==> config.mk <==
export PLATFORM = ihp-sg13g2
export DESIGN_NAME = clock_phase_gen_flat
export DESIGN_NICKNAME = d
export VERILOG_FILES = /design/src/rtl/clock_phase_pkg.sv /design/src/rtl/clock_phase_gen_if.sv /design/src/rtl/phase_channel.sv /design/src/rtl/clock_phase_gen.sv /design/src/flat_wrapper.sv
export SDC_FILE = /design/constraint.sdc
export NUM_CORES = 1
export LEC_CHECK = 0
export BUFFER_PORTS_ARGS = -buffer_cell sg13g2_buf_2
export CELL_PAD_IN_SITES_DETAIL_PLACEMENT = 1
export CELL_PAD_IN_SITES_GLOBAL_PLACEMENT = 1
export CORE_MARGIN = 25
export CORE_UTILIZATION = 50
export DETAILED_ROUTE_END_ITERATION = 16
export HOLD_SLACK_MARGIN = 0.15
export MAX_ROUTING_LAYER = Metal4
export PLACE_DENSITY = 0.95
export REMOVE_ABC_BUFFERS = 1
export SLEW_MARGIN = 25
export SYNTH_ARGS = -nofsm -noshare
export SYNTH_HDL_FRONTEND = slang
export SYNTH_SLANG_ARGS = --single-unit
==> constraint.sdc <==
create_clock -name clock -period 5.1 [get_ports clock]
set_clock_uncertainty 0.05 [all_clocks]
set_input_delay 0.255 -clock clock [delete_from_list [all_inputs] [get_ports clock]]
set_output_delay 0.255 -clock clock [all_outputs]
set_load 0.1 [all_outputs]
==> src/rtl/clock_phase_pkg.sv <==
// Shared configuration type and constants for the multi-channel clock/strobe generator.
package clock_phase_pkg;

   // Fields are sized for the widest supported build; narrower builds use the low bits.
   localparam int unsigned CNT_W_MAX = 16;

   typedef struct packed {
      logic [CNT_W_MAX-1:0] half;
      logic [CNT_W_MAX:0]   phase;
      logic                 inv;
   } cfg_t;

   localparam cfg_t RST_CFG = '{half: 16'd2, phase: 17'd0, inv: 1'b0};

   localparam int unsigned CH_IMEM = 0;
   localparam int unsigned CH_DMEM = 1;
   localparam int unsigned CH_PROC = 2;
   localparam int unsigned CH_RF   = 3;

   function automatic cfg_t rst_cfg(input int unsigned half);
      cfg_t c;
      c.half  = CNT_W_MAX'(half);
      c.phase = '0;
      c.inv   = 1'b0;
      return c;
   endfunction

endpackage

==> src/rtl/clock_phase_gen_if.sv <==
// Configuration bus of clock_phase_gen: per-channel staging writes, commit request and busy.
interface clock_phase_gen_if #(
   parameter int unsigned NUM_CH = 4,
   parameter int unsigned CNT_W  = 6
);
   localparam int unsigned CH_W = (NUM_CH > 1) ? $clog2(NUM_CH) : 1;

   logic            cfg_wr;
   logic [CH_W-1:0] cfg_ch;
   logic [CNT_W-1:0] cfg_half;
   logic [CNT_W:0]  cfg_phase;
   logic            cfg_inv;
   logic            apply;
   logic            busy;

   modport master (
      output cfg_wr, cfg_ch, cfg_half, cfg_phase, cfg_inv, apply,
      input  busy
   );

   modport slave (
      input  cfg_wr, cfg_ch, cfg_half, cfg_phase, cfg_inv, apply,
      output busy
   );

endinterface

==> src/rtl/phase_channel.sv <==
// One divided-clock channel: wrapping counter, registered clock output and end-of-period strobe.
module phase_channel
   import clock_phase_pkg::*;
#(
   parameter int unsigned CNT_W = 6
) (
   input  logic           clock,
   input  logic           reset,
   input  logic           load,
   input  logic [CNT_W:0] load_val,
   input  cfg_t           cfg,
   output logic           clk_out,
   output logic           edge_stb
);

   localparam logic [CNT_W:0] ONE = (CNT_W+1)'(1);

   logic [CNT_W:0] half;
   logic [CNT_W:0] last;
   logic [CNT_W:0] cnt_q;
   logic [CNT_W:0] cnt_d;

   // cfg is the next-active config, so a load already sees the newly committed half/inv.
   assign half = {1'b0, cfg.half[CNT_W-1:0]};
   assign last = {cfg.half[CNT_W-1:0], 1'b0} - ONE;

   always_comb begin
      if (load) begin
         cnt_d = load_val;
      end else if (cnt_q >= last) begin
         cnt_d = '0;
      end else begin
         cnt_d = cnt_q + ONE;
      end
   end

   always_ff @(posedge clock) begin
      if (reset) begin
         cnt_q    <= '0;
         clk_out  <= 1'b0;
         edge_stb <= 1'b0;
      end else begin
         cnt_q    <= cnt_d;
         clk_out  <= (cnt_d >= half) ^ cfg.inv;
         edge_stb <= (cnt_d == last);
      end
   end

   logic unused_cfg;
   assign unused_cfg = ^{cfg.phase, cfg.half[CNT_W_MAX-1:CNT_W]};

endmodule

==> src/rtl/clock_phase_gen.sv <==
// Multi-channel clock/strobe generator with staged configs committed together
// on a channel-0 period boundary.
module clock_phase_gen
   import clock_phase_pkg::*;
#(
   parameter int unsigned NUM_CH   = 4,
   parameter int unsigned CNT_W    = 6,
   parameter int unsigned RST_HALF = 2
) (
   input  logic              clock,
   input  logic              reset,
   clock_phase_gen_if.slave  cfg,
   output logic [NUM_CH-1:0] clk_out,
   output logic [NUM_CH-1:0] edge_stb
);

   localparam int unsigned CH_W = (NUM_CH > 1) ? $clog2(NUM_CH) : 1;

   localparam logic [0:0] IDLE    = 1'b0;
   localparam logic [0:0] PENDING = 1'b1;

   localparam cfg_t CFG_RST = rst_cfg(RST_HALF);

   logic [0:0]       state_q;
   logic [0:0]       state_d;
   logic             commit;
   logic [CNT_W-1:0] wr_half;
   cfg_t             wr_cfg;

   assign wr_half = (cfg.cfg_half == '0) ? CNT_W'(1) : cfg.cfg_half;

   always_comb begin
      wr_cfg       = '0;
      wr_cfg.half  = CNT_W_MAX'(wr_half);
      wr_cfg.phase = (CNT_W_MAX+1)'(cfg.cfg_phase);
      wr_cfg.inv   = cfg.cfg_inv;
   end

   // Channel 0 strobe is registered from cnt == 2H-1, i.e. it marks its last period cycle.
   assign commit = (state_q == PENDING) && edge_stb[CH_IMEM];

   always_comb begin
      state_d = state_q;
      case (state_q)
         IDLE: begin
            if (cfg.apply) begin
               state_d = PENDING;
            end
         end
         PENDING: begin
            if (commit) begin
               state_d = IDLE;
            end
         end
         default: state_d = IDLE;
      endcase
   end

   always_ff @(posedge clock) begin
      if (reset) begin
         state_q <= IDLE;
      end else begin
         state_q <= state_d;
      end
   end

   assign cfg.busy = (state_q == PENDING);

   for (genvar i = 0; i < NUM_CH; i++) begin : g_ch
      cfg_t           stg_q;
      cfg_t           stg_d;
      cfg_t           act_q;
      cfg_t           act_d;
      logic [CNT_W:0] period_s;
      logic [CNT_W:0] load_val;

      // Commit reads stg_q, so a write landing in the commit cycle waits for the next apply.
      always_comb begin
         stg_d = stg_q;
         if (cfg.cfg_wr && (cfg.cfg_ch == CH_W'(i))) begin
            stg_d = wr_cfg;
         end
         act_d = commit ? stg_q : act_q;
      end

      assign period_s = {stg_q.half[CNT_W-1:0], 1'b0};
      assign load_val = stg_q.phase[CNT_W:0] % period_s;

      always_ff @(posedge clock) begin
         if (reset) begin
            stg_q <= CFG_RST;
            act_q <= CFG_RST;
         end else begin
            stg_q <= stg_d;
            act_q <= act_d;
         end
      end

      phase_channel #(
         .CNT_W (CNT_W)
      ) u_channel (
         .clock    (clock),
         .reset    (reset),
         .load     (commit),
         .load_val (load_val),
         .cfg      (act_d),
         .clk_out  (clk_out[i]),
         .edge_stb (edge_stb[i])
      );

      logic unused_stg;
      assign unused_stg = ^{stg_q.half[CNT_W_MAX-1:CNT_W], stg_q.phase[CNT_W_MAX:CNT_W+1]};
   end

endmodule
==> src/flat_wrapper.sv <==
// flat-port wrapper written by rule: the top's interface ports become plain ports
module clock_phase_gen_flat import clock_phase_pkg::*;
#(
   parameter int unsigned NUM_CH   = 4,
   parameter int unsigned CNT_W    = 6,
   parameter int unsigned RST_HALF = 2
)
  (clock, reset, clk_out, edge_stb, cfg_cfg_wr, cfg_cfg_ch, cfg_cfg_half, cfg_cfg_phase, cfg_cfg_inv, cfg_apply, cfg_busy);
  clock_phase_gen_if #(.NUM_CH(NUM_CH), .CNT_W(CNT_W)) cfg_i ();
  input  logic clock;
  input  logic reset;
  output logic [NUM_CH-1:0] clk_out;
  output logic [NUM_CH-1:0] edge_stb;
  input wire logic [$bits(cfg_i.cfg_wr)-1:0] cfg_cfg_wr;
  input wire logic [$bits(cfg_i.cfg_ch)-1:0] cfg_cfg_ch;
  input wire logic [$bits(cfg_i.cfg_half)-1:0] cfg_cfg_half;
  input wire logic [$bits(cfg_i.cfg_phase)-1:0] cfg_cfg_phase;
  input wire logic [$bits(cfg_i.cfg_inv)-1:0] cfg_cfg_inv;
  input wire logic [$bits(cfg_i.apply)-1:0] cfg_apply;
  output wire logic [$bits(cfg_i.busy)-1:0] cfg_busy;
  assign cfg_i.cfg_wr = cfg_cfg_wr;
  assign cfg_i.cfg_ch = cfg_cfg_ch;
  assign cfg_i.cfg_half = cfg_cfg_half;
  assign cfg_i.cfg_phase = cfg_cfg_phase;
  assign cfg_i.cfg_inv = cfg_cfg_inv;
  assign cfg_i.apply = cfg_apply;
  assign cfg_busy = cfg_i.busy;
  clock_phase_gen #(.NUM_CH(NUM_CH), .CNT_W(CNT_W), .RST_HALF(RST_HALF)) u_core (.clock(clock), .reset(reset), .cfg(cfg_i), .clk_out(clk_out), .edge_stb(edge_stb));
endmodule
==> flow_metrics.py, run 1 <==
metrics = {
    "sta": {
        "hold_viol": 0,
        "rsz0062_at_grt": "yes",
        "drv_fanout": 1,
        "slew_violations": 0,
        "worst_pin_slew_ns": 0.552,
        "finalSetupViolations": 6,
        "holdWs_ns": 0.165,
        "clock.fmax_ghz": 0.187,
        "fin_crit_ns": 5.36,
        "fin_crit_sh_pct": 105,
        "slew_headroom_pct": 78.0,
        "finalWorstSetupSlack_ns": -0.260,
    },
    "global_route": {
        "grt_overflow": 0,
        "grt_max_degree": 17,
        "grt_usage_pct": 18.9,
        "grt_antenna_before_repair": 1,
        "grt_first_pass_wirelength_mm": 126,
        "grt_pass1_vias": 17261,
    },
    "die": {
        "die_area_um2": 77600,
        "die_y_um": 279,
        "rows": 60,
        "io_pins": 29,
        "die_w_um": 279,
        "start_util_pct": 50.5,
        "core_um2": 51700,
        "nWellTaps": 0,
    },
    "worst_setup_path": {
        "cp-end-kind": "flop",
        "start_kind": "flop",
        "crit_slowest_cell": "o21ai_1",
        "crit_family": "simple AND/OR/NAND/NOR gates",
        "path_class": "flop to flop",
        "crit_required_ns": 5.29,
        "reg2reg_depth": 29,
        "arrival_ns": 5.55,
        "crit_path_max_incr_delay_ns": 0.36,
        "crit_top_cell": "nor4_2",
        "worst-path-max-fanout": 8,
        "path_buf_inv": 7,
        "path_depth": 29,
    },
    "routing": {
        "routed_via_density": 8.24,
        "drt-initial-drc-count": 2615,
        "vias": 19694,
        "ant_nets": 0,
        "totalWireLength_mm": 94.7,
        "drc": 0,
        "wl_metal4_mm": 19.7,
        "drt_first_pass_iters": 5,
        "wl_metal3_mm": 32.9,
        "drt-metal2-wl_mm": 42.1,
        "wl_per_cell_um": 39.6,
    },
    "run_status": {
        "violations": "fanout limit, setup timing",
        "status": "finished, violations left",
    },
    "layout": {
        "final_layout_size_suffix_gt1_share_pct": 6.57,
        "n_fill_cell": 3898,
        "area_growth_pct": 8.53,
        "final_util_pct": 54.8,
        "insertedDiodeCount": 0,
        "final_cells": 2390,
        "multi_input_area_um2": 17200,
        "seqCellArea_um2": 5930,
        "nNetsFinal": 2405,
    },
    "synthesis": {
        "yosysWarnings": 1,
        "yosys.area.top_type": "dfrbpq_1",
        "synth_area_leaders": "dfrbpq_1, a21oi_1, nand2_1",
        "ys.flop_type": "dfrbpq_1",
        "synth_top_area_share_pct": 22.7,
        "synth-simple-area-share_pct": 35.4,
        "synth_comb_area_leader": "simple AND/OR/NAND/NOR gates",
        "synthesis.area_um2": 26100,
        "ys_ff_latch": 121,
        "synth_compound_area_share_pct": 22.4,
        "syn_inst": 2248,
        "ys_types": 36,
        "ys_seq_area_share_pct": 22.7,
        "muxShareOfSynthArea_pct": 3.12,
        "syn_avg_cell_area_um2": 11.6,
        "synth_xor_area_share_pct": 4.22,
    },
    "worst_hold_path": {
        "whs_path_depth": 4,
        "hold_class": "input pin to flop",
    },
    "place": {
        "gp_congestion": 0.608,
        "place_inst": 2217,
        "portBuffers": 28,
        "hpwl_mm": 52.4,
        "post-place-ws_ns": -0.140,
    },
    "pwr": {
        "power_frac_comb_pct": 37.9,
        "p_switching_uw": 1690,
        "p_seq_share_pct": 31.7,
        "p_sw_share_pct": 36.4,
        "ir_worst_vdd_mv": 2.70,
        "clkPwrFrac_pct": 30.5,
        "p_per_area_nw_per_um2": 163,
        "power_leakage_uw": 1.29,
        "internal_power_uw": 2940,
    },
    "clock_network": {
        "htreeDepth": 5,
        "clk_pin_slew_ns": 0.03,
        "clockBufferDepth": 3,
        "cts_tree": "done",
        "clock_latency_ns": 0.38,
        "cts-buffers-inserted": 49,
        "cts.root.buffer_cell": "buf_8",
        "clock_sinks": 121,
    },
    "job": {
        "drv_cap": 0,
    },
}
## metal layers
layer | up-vias | part of all wire (%) | track usage (%)
Metal2 | 9359 | 44 | 36.6
Metal1 | 7969 | - | -
Metal5 | - | 0 | -
Metal4 | 0 | 21 | 3.97
Metal3 | 2366 | 35 | 16.7
## state kept, by name, summed over array words and instances, names as in the netlist
register                        cells
u_core.cfg.busy                     1
u_core.g_ch.act_q                  28
u_core.g_ch.period_s               24
u_core.g_ch.stg_q                  32
u_core.g_ch.u_channel.clk_out       4
u_core.g_ch.u_channel.cnt_q        28
u_core.g_ch.u_channel.edge_stb      4
## tightest hold or removal path: cells and delay by family
kind | cells | cell delay [ns]
AO/OA/AOI/OAI | 1 | 0.06
AND/OR/NAND/NOR | 2 | 0.13
buffers and inverters | 1 | 0.08
## cell type report
cell class,instances,share of cell area [%]
sequential,121,20.9
tie,121,3.10
inverter,74,1.43
multi-input combinational,1727,60.7
clock inverter,7,0.134
timing repair buffer,291,8.41
clock buffer,49,5.30
## cell families (layout without fill, tap and decap cells)
family,Yosys count,in the layout
and+or+nand+nor,1031,1031
muxes,45,45
xor gates and xnor gates,76,76
AOI/OAI and AO/OA,575,575
buffers and inverters,399,421
DFF,121,121
other,1,121
## cell usage after synthesis, types with 56 or more instances
library cell,instances
nand2_1,257
buf_1,227
nor2_1,220
a21oi_1,213
o21ai_1,190
dfrbpq_1,121
nand3_1,89
nor3_1,75
inv_1,73
a21o_1,68
buf_2,64
xnor2_1,64
a221oi_1,56
## repair_timing
item,in CTS,in global routing
resized for setup,1,45
hold buffers,14,0
setup buffers,16,88
setup endpoints to repair,9,16
pin swaps,10,53
endpoints found under the hold margin,51,0
## per-stage QoR
| step | setup TNS (ns) | area (µm²) | power [µW] |
|---|---|---|---|
| 5_1_grt | -2.79 | 28400 | 4770 |
| 3_5_place_dp | -0.284 | 25600 | 2880 |
| 2_1_floorplan | 0 | 24300 | 2510 |
| 4_1_cts | 0 | 27500 | 4310 |
| 6_report | -0.767 | 28400 | 4630 |
| 3_3_place_gp | 0 | 25600 | 2800 |
## cells in the final DEF (no fill, tap or decap), drive strengths merged
cell,n
nand3,89
a221oi,56
nand2,258
dlygate4sd3,14
or4,26
or3,21
and3,29
nor3,81
xnor2,64
inv,81
nand4,47
nand2b,51
tiehi,121
o21ai,190
a21o,68
nor4,47
or2,32
xor2,12
nand3b,14
and4,15
nor2b,46
dfrbpq,121
buf,326
a22oi,46
and2,54
mux2,45
a21oi,215
nor2,221
## power groups by stage
stage	clock (µW)	sequential, µW	combinational [µW]
3_5_place_dp	0	1470	1420
6_report	1410	1470	1750
4_1_cts	1370	1460	1490
3_3_place_gp	0	1460	1340
2_1_floorplan	0	1530	982
5_1_grt	1450	1470	1850
## final timing paths
check                                                 endpoint  slack (ns)                                     from
setup / recovery  u_core.g_ch[1].u_channel.edge_stb$_SDFF_PP0_       -0.26  u_core.g_ch[1].period_s[6]$_SDFFE_PP0P_
hold / removal         u_core.g_ch[2].period_s[2]$_SDFFE_PP1P_        0.17                          cfg_cfg_half[1]
setup reg to reg  u_core.g_ch[1].u_channel.edge_stb$_SDFF_PP0_       -0.26  u_core.g_ch[1].period_s[6]$_SDFFE_PP0P_
hold reg to reg           u_core.g_ch[3].stg_q[0]$_SDFFE_PP0P_        0.26     u_core.g_ch[3].stg_q[0]$_SDFFE_PP0P_
(Power assumes the default switching activity.)
==> run 2, diff against run 1 <==
Settings changed: CTS_BUF_LIST from default to sg13g2_buf_2 sg13g2_buf_4 sg13g2_buf_8.
==> run 2 against run 1 <==
- the run still ends with fanout limit, setup timing unresolved
- combinational power decreased by 4%
- fmax increased by 0.82%
- die area unchanged
- global-route usage decreased by 0.60 points
- wire length decreased by 6.7%
- sequential share of layout area increased by 0.34 points
- worst hold slack improved by 0.063 ns
- sequential power about the same
- worst setup slack improved by 0.044 ns
- power decreased by 7.5%
- count of clock-buffer cells in the layout unchanged
- largest cell class unchanged
- largest power group unchanged
==> flow_metrics.py, run 2 (same netlist as run 1, synthesis figures left out) <==
metrics = {
    "run_status": {
        "status": "finished, violations left",
        "violations": "fanout limit, setup timing",
    },
    "routing": {
        "drc": 0,
        "wl_per_cell_um": 37.1,
        "routed_via_density": 7.96,
        "drt-initial-drc-count": 2352,
        "wl_metal4_mm": 16.6,
        "wl_metal3_mm": 30.9,
        "drt_first_pass_iters": 5,
        "totalWireLength_mm": 88.4,
        "ant_nets": 0,
        "drt-metal2-wl_mm": 40.9,
        "vias": 18949,
    },
    "sta": {
        "fin_crit_sh_pct": 104,
        "finalWorstSetupSlack_ns": -0.216,
        "fin_crit_ns": 5.32,
        "finalSetupTns_ns": -0.379,
        "drv_fanout": 1,
        "hold_viol": 0,
        "rsz0062_at_grt": "yes",
        "slew_violations": 0,
        "finalSetupViolations": 2,
        "worst_pin_slew_ns": 0.495,
        "slew_headroom_pct": 80.2,
        "clock.fmax_ghz": 0.188,
    },
    "place": {
        "post-place-ws_ns": -0.140,
        "place_inst": 2217,
        "portBuffers": 28,
        "hpwl_mm": 52.4,
        "gp_congestion": 0.608,
    },
    "worst_setup_path": {
        "rrSetupSlack_ns": -0.22,
        "cp-end-kind": "flop",
        "path_buf_inv": 7,
        "start_kind": "flop",
        "crit_slowest_cell": "nor4_2",
        "crit_path_max_incr_delay_ns": 0.32,
        "reg2reg_from": "u_core.g_ch[1].period_s[6]$_SDFFE_PP0P_",
        "crit_required_ns": 5.23,
        "arrival_ns": 5.45,
        "path_depth": 29,
        "path_class": "flop to flop",
        "reg2reg_depth": 29,
        "crit_family": "simple AND/OR/NAND/NOR gates",
        "worst-path-max-fanout": 8,
        "crit_path_start": "u_core.g_ch[1].period_s[6]$_SDFFE_PP0P_",
        "critPathCapture": "u_core.g_ch[1].u_channel.clk_out$_SDFF_PP0_",
        "r2r_end": "u_core.g_ch[1].u_channel.clk_out$_SDFF_PP0_",
    },
    "layout": {
        "final_layout_size_suffix_gt1_share_pct": 6.72,
        "area_growth_pct": 6.84,
        "reg_top3": "u_core.g_ch.stg_q: 32 flops, u_core.g_ch.act_q: 28 flops, u_core.g_ch.u_channel.cnt_q: 28 flops",
        "final_common_cell": "nand2_1",
        "nNetsFinal": 2396,
        "regMostFlops": "u_core.g_ch.stg_q",
        "final_util_pct": 54.0,
        "insertedDiodeCount": 0,
        "final_cells": 2381,
        "largest_reg_flops": 32,
        "final_cell_mix": "nand2_1, nor2_1, a21oi_1",
    },
    "die": {
        "die_y_um": 279,
        "die_area_um2": 77600,
        "nWellTaps": 0,
        "die_w_um": 279,
        "rows": 60,
        "io_pins": 29,
        "start_util_pct": 50.5,
        "core_um2": 51700,
    },
    "global_route": {
        "grt_antenna_before_repair": 0,
        "grt_overflow": 0,
        "grt_pass1_vias": 17123,
        "grt_usage_pct": 18.3,
        "grt_first_pass_wirelength_mm": 123,
        "grt_max_degree": 17,
    },
    "pwr": {
        "power_leakage_uw": 1.31,
        "power_uw": 4280,
        "p_per_area_nw_per_um2": 153,
        "ir_worst_vdd_mv": 3.10,
    },
    "worst_hold_path": {
        "hold_class": "input pin to flop",
        "hold_start": "cfg_cfg_half[1]",
    },
    "clock_network": {
        "htreeDepth": 5,
        "cts_tree": "done",
        "clock_latency_ns": 0.33,
        "clk_pin_slew_ns": 0.03,
        "clock_sinks": 121,
        "clockBufferDepth": 3,
        "cts.root.buffer_cell": "buf_8",
        "cts-buffers-inserted": 49,
    },
    "job": {
        "drv_cap": 0,
    },
}
## run 2: changes by cell type in the layout (fill, tap and decap cells not counted), moves of 3 or more
cell,change
buf_16,-16
nor4_1,+3
nor4_2,-3
buf_2,+5
buf_8,+17
buf_1,-13
## run 2: worst min path at each step
stage | end | slack (ns) | depth (start not counted)
after floorplan | u_core.g_ch[0].stg_q[0]$_SDFFE_PP0P_ | 0.22 | 2
after global placement | u_core.g_ch[3].stg_q[4]$_SDFFE_PP0P_ | 0.24 | 2
after detailed placement | u_core.g_ch[0].stg_q[1]$_SDFFE_PP0P_ | 0.25 | 2
after CTS | u_core.g_ch[0].period_s[3]$_SDFFE_PP0P_ | 0.16 | 3
after global routing | u_core.g_ch[2].period_s[2]$_SDFFE_PP1P_ | 0.19 | 4
final | u_core.g_ch[2].period_s[2]$_SDFFE_PP1P_ | 0.23 | 4
## run 2: timing repair
action / in CTS / in global routing
hold buffers: 12 / 2
resized for setup: 0 / 42
setup buffers: 14 / 80
endpoints found under the setup margin: 8 / 16
hold endpoints to repair: 21 / 2
pin swaps: 8 / 44
## run 2: area by class of cell
cell class	instances	area (µm²)
fillers	3941	23800
multi-input cells	1727	17200
flip-flops and latches	121	5930
repair buffers	282	2330
clock buffers	49	1160
tie cells	121	878
inverters	74	406
clock inverters	7	38.1
## run 2: stage by stage
| step | cell area [µm²] | hold slack, ns |
|---|---|---|
| floorplan | 24300 | 0.221 |
| global placement | 25600 | 0.236 |
| detailed placement | 25600 | 0.246 |
| CTS | 27100 | 0.157 |
| global route | 27900 | 0.193 |
| finish | 27900 | 0.229 |
## run 2: where the power goes
group	switching [µW]	internal (µW)
sequential	70.4	1390
combinational	1080	601
clock	426	707
## run 2: tightest hold or removal path, cell delays in order
cell	delay, ns
buf_2	0.08
nor2_1	0.06
a21oi_1	0.06
or2_1	0.08
## run 2: routing by layer
| metal | vias to the layer above | track usage [%] | share of wire, % |
|---|---|---|---|
| Metal1 | 7939 | - | - |
| Metal3 | 2022 | 16.5 | 35 |
| Metal5 | - | - | 0 |
| Metal2 | 8988 | 35.3 | 46 |
| Metal4 | 0 | 3.64 | 19 |
==> run 3, diff against run 2 <==
Settings changed: PLACE_DENSITY 0.95 to default, PLACE_DENSITY_LB_ADDON from default to 0.1.
==> run 3 against run 2 <==
- the run ends with fanout limit unresolved
- sequential cell count is the same
- die area is the same
- combinational power shrank 11%
- worst hold slack lost 0.0083 ns
- power shrank 6.0%
- first-iteration DRC count shrank 52%
- count of clock-buffer cells in the layout is the same
- highest routed layer unchanged
==> flow_metrics.py, run 3 (same netlist as run 1, synthesis figures left out) <==
metrics = {
    "worst_setup_path": {
        "worst-path-max-fanout": 7,
        "reg2reg_from": "u_core.g_ch[1].period_s[4]$_SDFFE_PP0P_",
        "rrSetupSlack_ns": 0.19,
        "crit_top_cell": "buf_1",
        "critPathCapture": "u_core.g_ch[1].u_channel.clk_out$_SDFF_PP0_",
        "path_depth": 33,
        "start_kind": "flop",
        "path_buf_inv": 11,
        "arrival_ns": 5.02,
        "reg2reg_depth": 33,
        "crit_required_ns": 5.21,
        "r2r_end": "u_core.g_ch[1].u_channel.clk_out$_SDFF_PP0_",
        "crit_family": "simple AND/OR/NAND/NOR gates",
        "crit_path_start": "u_core.g_ch[1].period_s[4]$_SDFFE_PP0P_",
        "path_class": "flop to flop",
        "crit_path_max_incr_delay_ns": 0.27,
        "cp-end-kind": "flop",
        "crit_slowest_cell": "and4_2",
    },
    "layout": {
        "n_fill_cell": 3954,
        "reg_top3": "u_core.g_ch.stg_q: 32 flops, u_core.g_ch.act_q: 28 flops, u_core.g_ch.u_channel.cnt_q: 28 flops",
        "insertedDiodeCount": 0,
        "largest_reg_flops": 32,
        "final_common_cell": "nand2_1",
        "design_area_um2": 27700,
        "area_growth_pct": 6.13,
        "regMostFlops": "u_core.g_ch.stg_q",
        "final_cell_mix": "nand2_1, nor2_1, a21oi_1",
        "final_util_pct": 53.6,
        "nNetsFinal": 2385,
        "final_layout_size_suffix_gt1_share_pct": 5.74,
    },
    "die": {
        "die_y_um": 279,
        "die_area_um2": 77600,
        "die_w_um": 279,
        "core_um2": 51700,
        "io_pins": 29,
        "rows": 60,
        "nWellTaps": 0,
        "start_util_pct": 50.5,
    },
    "pwr": {
        "clkPwrFrac_pct": 26.5,
        "power_frac_comb_pct": 37.2,
        "p_per_area_nw_per_um2": 145,
        "power_leakage_uw": 1.35,
        "internal_power_uw": 2690,
        "ir_worst_vdd_mv": 4.57,
        "p_seq_share_pct": 36.2,
        "p_switching_uw": 1330,
        "p_sw_share_pct": 33.1,
    },
    "routing": {
        "wl_per_cell_um": 27.4,
        "ant_nets": 0,
        "drt-initial-drc-count": 1134,
        "totalWireLength_mm": 65.0,
        "wl_metal3_mm": 26.9,
        "drt_first_pass_iters": 5,
        "wl_metal4_mm": 2.45,
        "routed_via_density": 6.69,
        "drt-metal2-wl_mm": 35.6,
        "drc": 0,
        "vias": 15863,
    },
    "place": {
        "gp_congestion": 0.592,
        "hpwl_mm": 50.4,
        "post-place-ws_ns": -0.111,
        "portBuffers": 28,
        "place_area_um2": 25600,
    },
    "clock_network": {
        "clock_sinks": 121,
        "cts.root.buffer_cell": "buf_8",
        "clockBufferDepth": 3,
        "cts_tree": "done",
        "clk_pin_slew_ns": 0.03,
        "clock_latency_ns": 0.30,
        "cts-buffers-inserted": 49,
        "htreeDepth": 5,
    },
    "global_route": {
        "top_usage_layer": "Metal2",
        "grt_overflow": 0,
        "grt_max_degree": 17,
        "grt_first_pass_wirelength_mm": 104,
        "grt_util_metal3_pct": 16.1,
        "grt_usage_pct": 15.0,
        "grt_pass1_vias": 15964,
        "grt_antenna_before_repair": 0,
        "use_metal2_pct": 28.5,
        "use_metal4_pct": 0.239,
    },
    "worst_hold_path": {
        "whs_path_depth": 4,
        "hold_class": "input pin to flop",
    },
    "sta": {
        "finalWorstSetupSlack_ns": 0.194,
        "hold_viol": 0,
        "slew_violations": 0,
        "finalSetupTns_ns": 0,
        "fin_crit_sh_pct": 96.2,
        "slew_headroom_pct": 81.0,
        "clock.fmax_ghz": 0.204,
        "worst_pin_slew_ns": 0.476,
        "finalSetupViolations": 0,
        "fin_crit_ns": 4.91,
        "drv_fanout": 1,
    },
    "run_status": {
        "status": "finished, violations left",
        "violations": "fanout limit",
    },
    "job": {
        "drv_cap": 0,
    },
}
[run 3: power by group through the flow]
stage | Combinational (µW) | Sequential [µW] | Clock [µW]
global placement | 1370 | 1460 | 0
finish | 1500 | 1460 | 1070
global route | 1660 | 1470 | 1130
detailed placement | 1410 | 1470 | 0
CTS | 1430 | 1460 | 1080
floorplan | 982 | 1530 | 0
[run 3: layout make-up]
| type | instances | area [µm²] | area share, % |
|---|---|---|---|
| sequential | 121 | 5930 | 21.4 |
| multi-input combinational | 1727 | 17100 | 61.7 |
| inverter | 74 | 405 | 1.46 |
| timing repair buffer | 271 | 2210 | 7.98 |
| clock buffer | 49 | 1160 | 4.17 |
| tie | 121 | 878 | 3.17 |
| clock inverter | 7 | 38.1 | 0.137 |
[run 3: how the worst min path moves through the flow]
stage                                                     from                                       to  slack [ns]
after CTS                                      cfg_cfg_half[4]  u_core.g_ch[3].period_s[5]$_SDFFE_PP0P_        0.15
final                                          cfg_cfg_half[1]  u_core.g_ch[2].period_s[2]$_SDFFE_PP1P_        0.22
after global routing                           cfg_cfg_half[1]  u_core.g_ch[2].period_s[2]$_SDFFE_PP1P_        0.21
after global placement    u_core.g_ch[1].stg_q[7]$_SDFFE_PP0P_     u_core.g_ch[1].stg_q[7]$_SDFFE_PP0P_        0.24
after detailed placement  u_core.g_ch[0].stg_q[1]$_SDFFE_PP0P_     u_core.g_ch[0].stg_q[1]$_SDFFE_PP0P_        0.25
after floorplan           u_core.g_ch[0].stg_q[0]$_SDFFE_PP0P_     u_core.g_ch[0].stg_q[0]$_SDFFE_PP0P_        0.22
[run 3: metal layers]
metal / share of wire [%] / vias up
Metal3: 41 / 381
Metal4: 3.8 / 0
Metal2: 55 / 7554
Metal5: 0 / -
Metal1: - / 7928
[run 3: tightest hold or removal path, stage by stage]
cell	delay (ns)
buf_2	0.09
nor2_1	0.06
a21oi_1	0.04
or2_1	0.07
[run 3: repair_timing]
action / in CTS / in global routing
pin swaps: 3 / 29
setup buffers: 7 / 68
hold buffers: 13 / 1
hold endpoints to repair: 36 / 1
gates resized for setup: 0 / 21
gates cloned: 0 / 0
setup endpoints to repair: 2 / 13
[run 3: through the flow]
stage / std cells / power [µW] / hold WS [ns]
4_1_cts: 2301 / 3960 / 0.150
3_3_place_gp: 2225 / 2830 / 0.236
3_5_place_dp: 2225 / 2880 / 0.247
6_report: 2370 / 4020 / 0.221
5_1_grt: 2370 / 4250 / 0.212
2_1_floorplan: 2043 / 2510 / 0.221
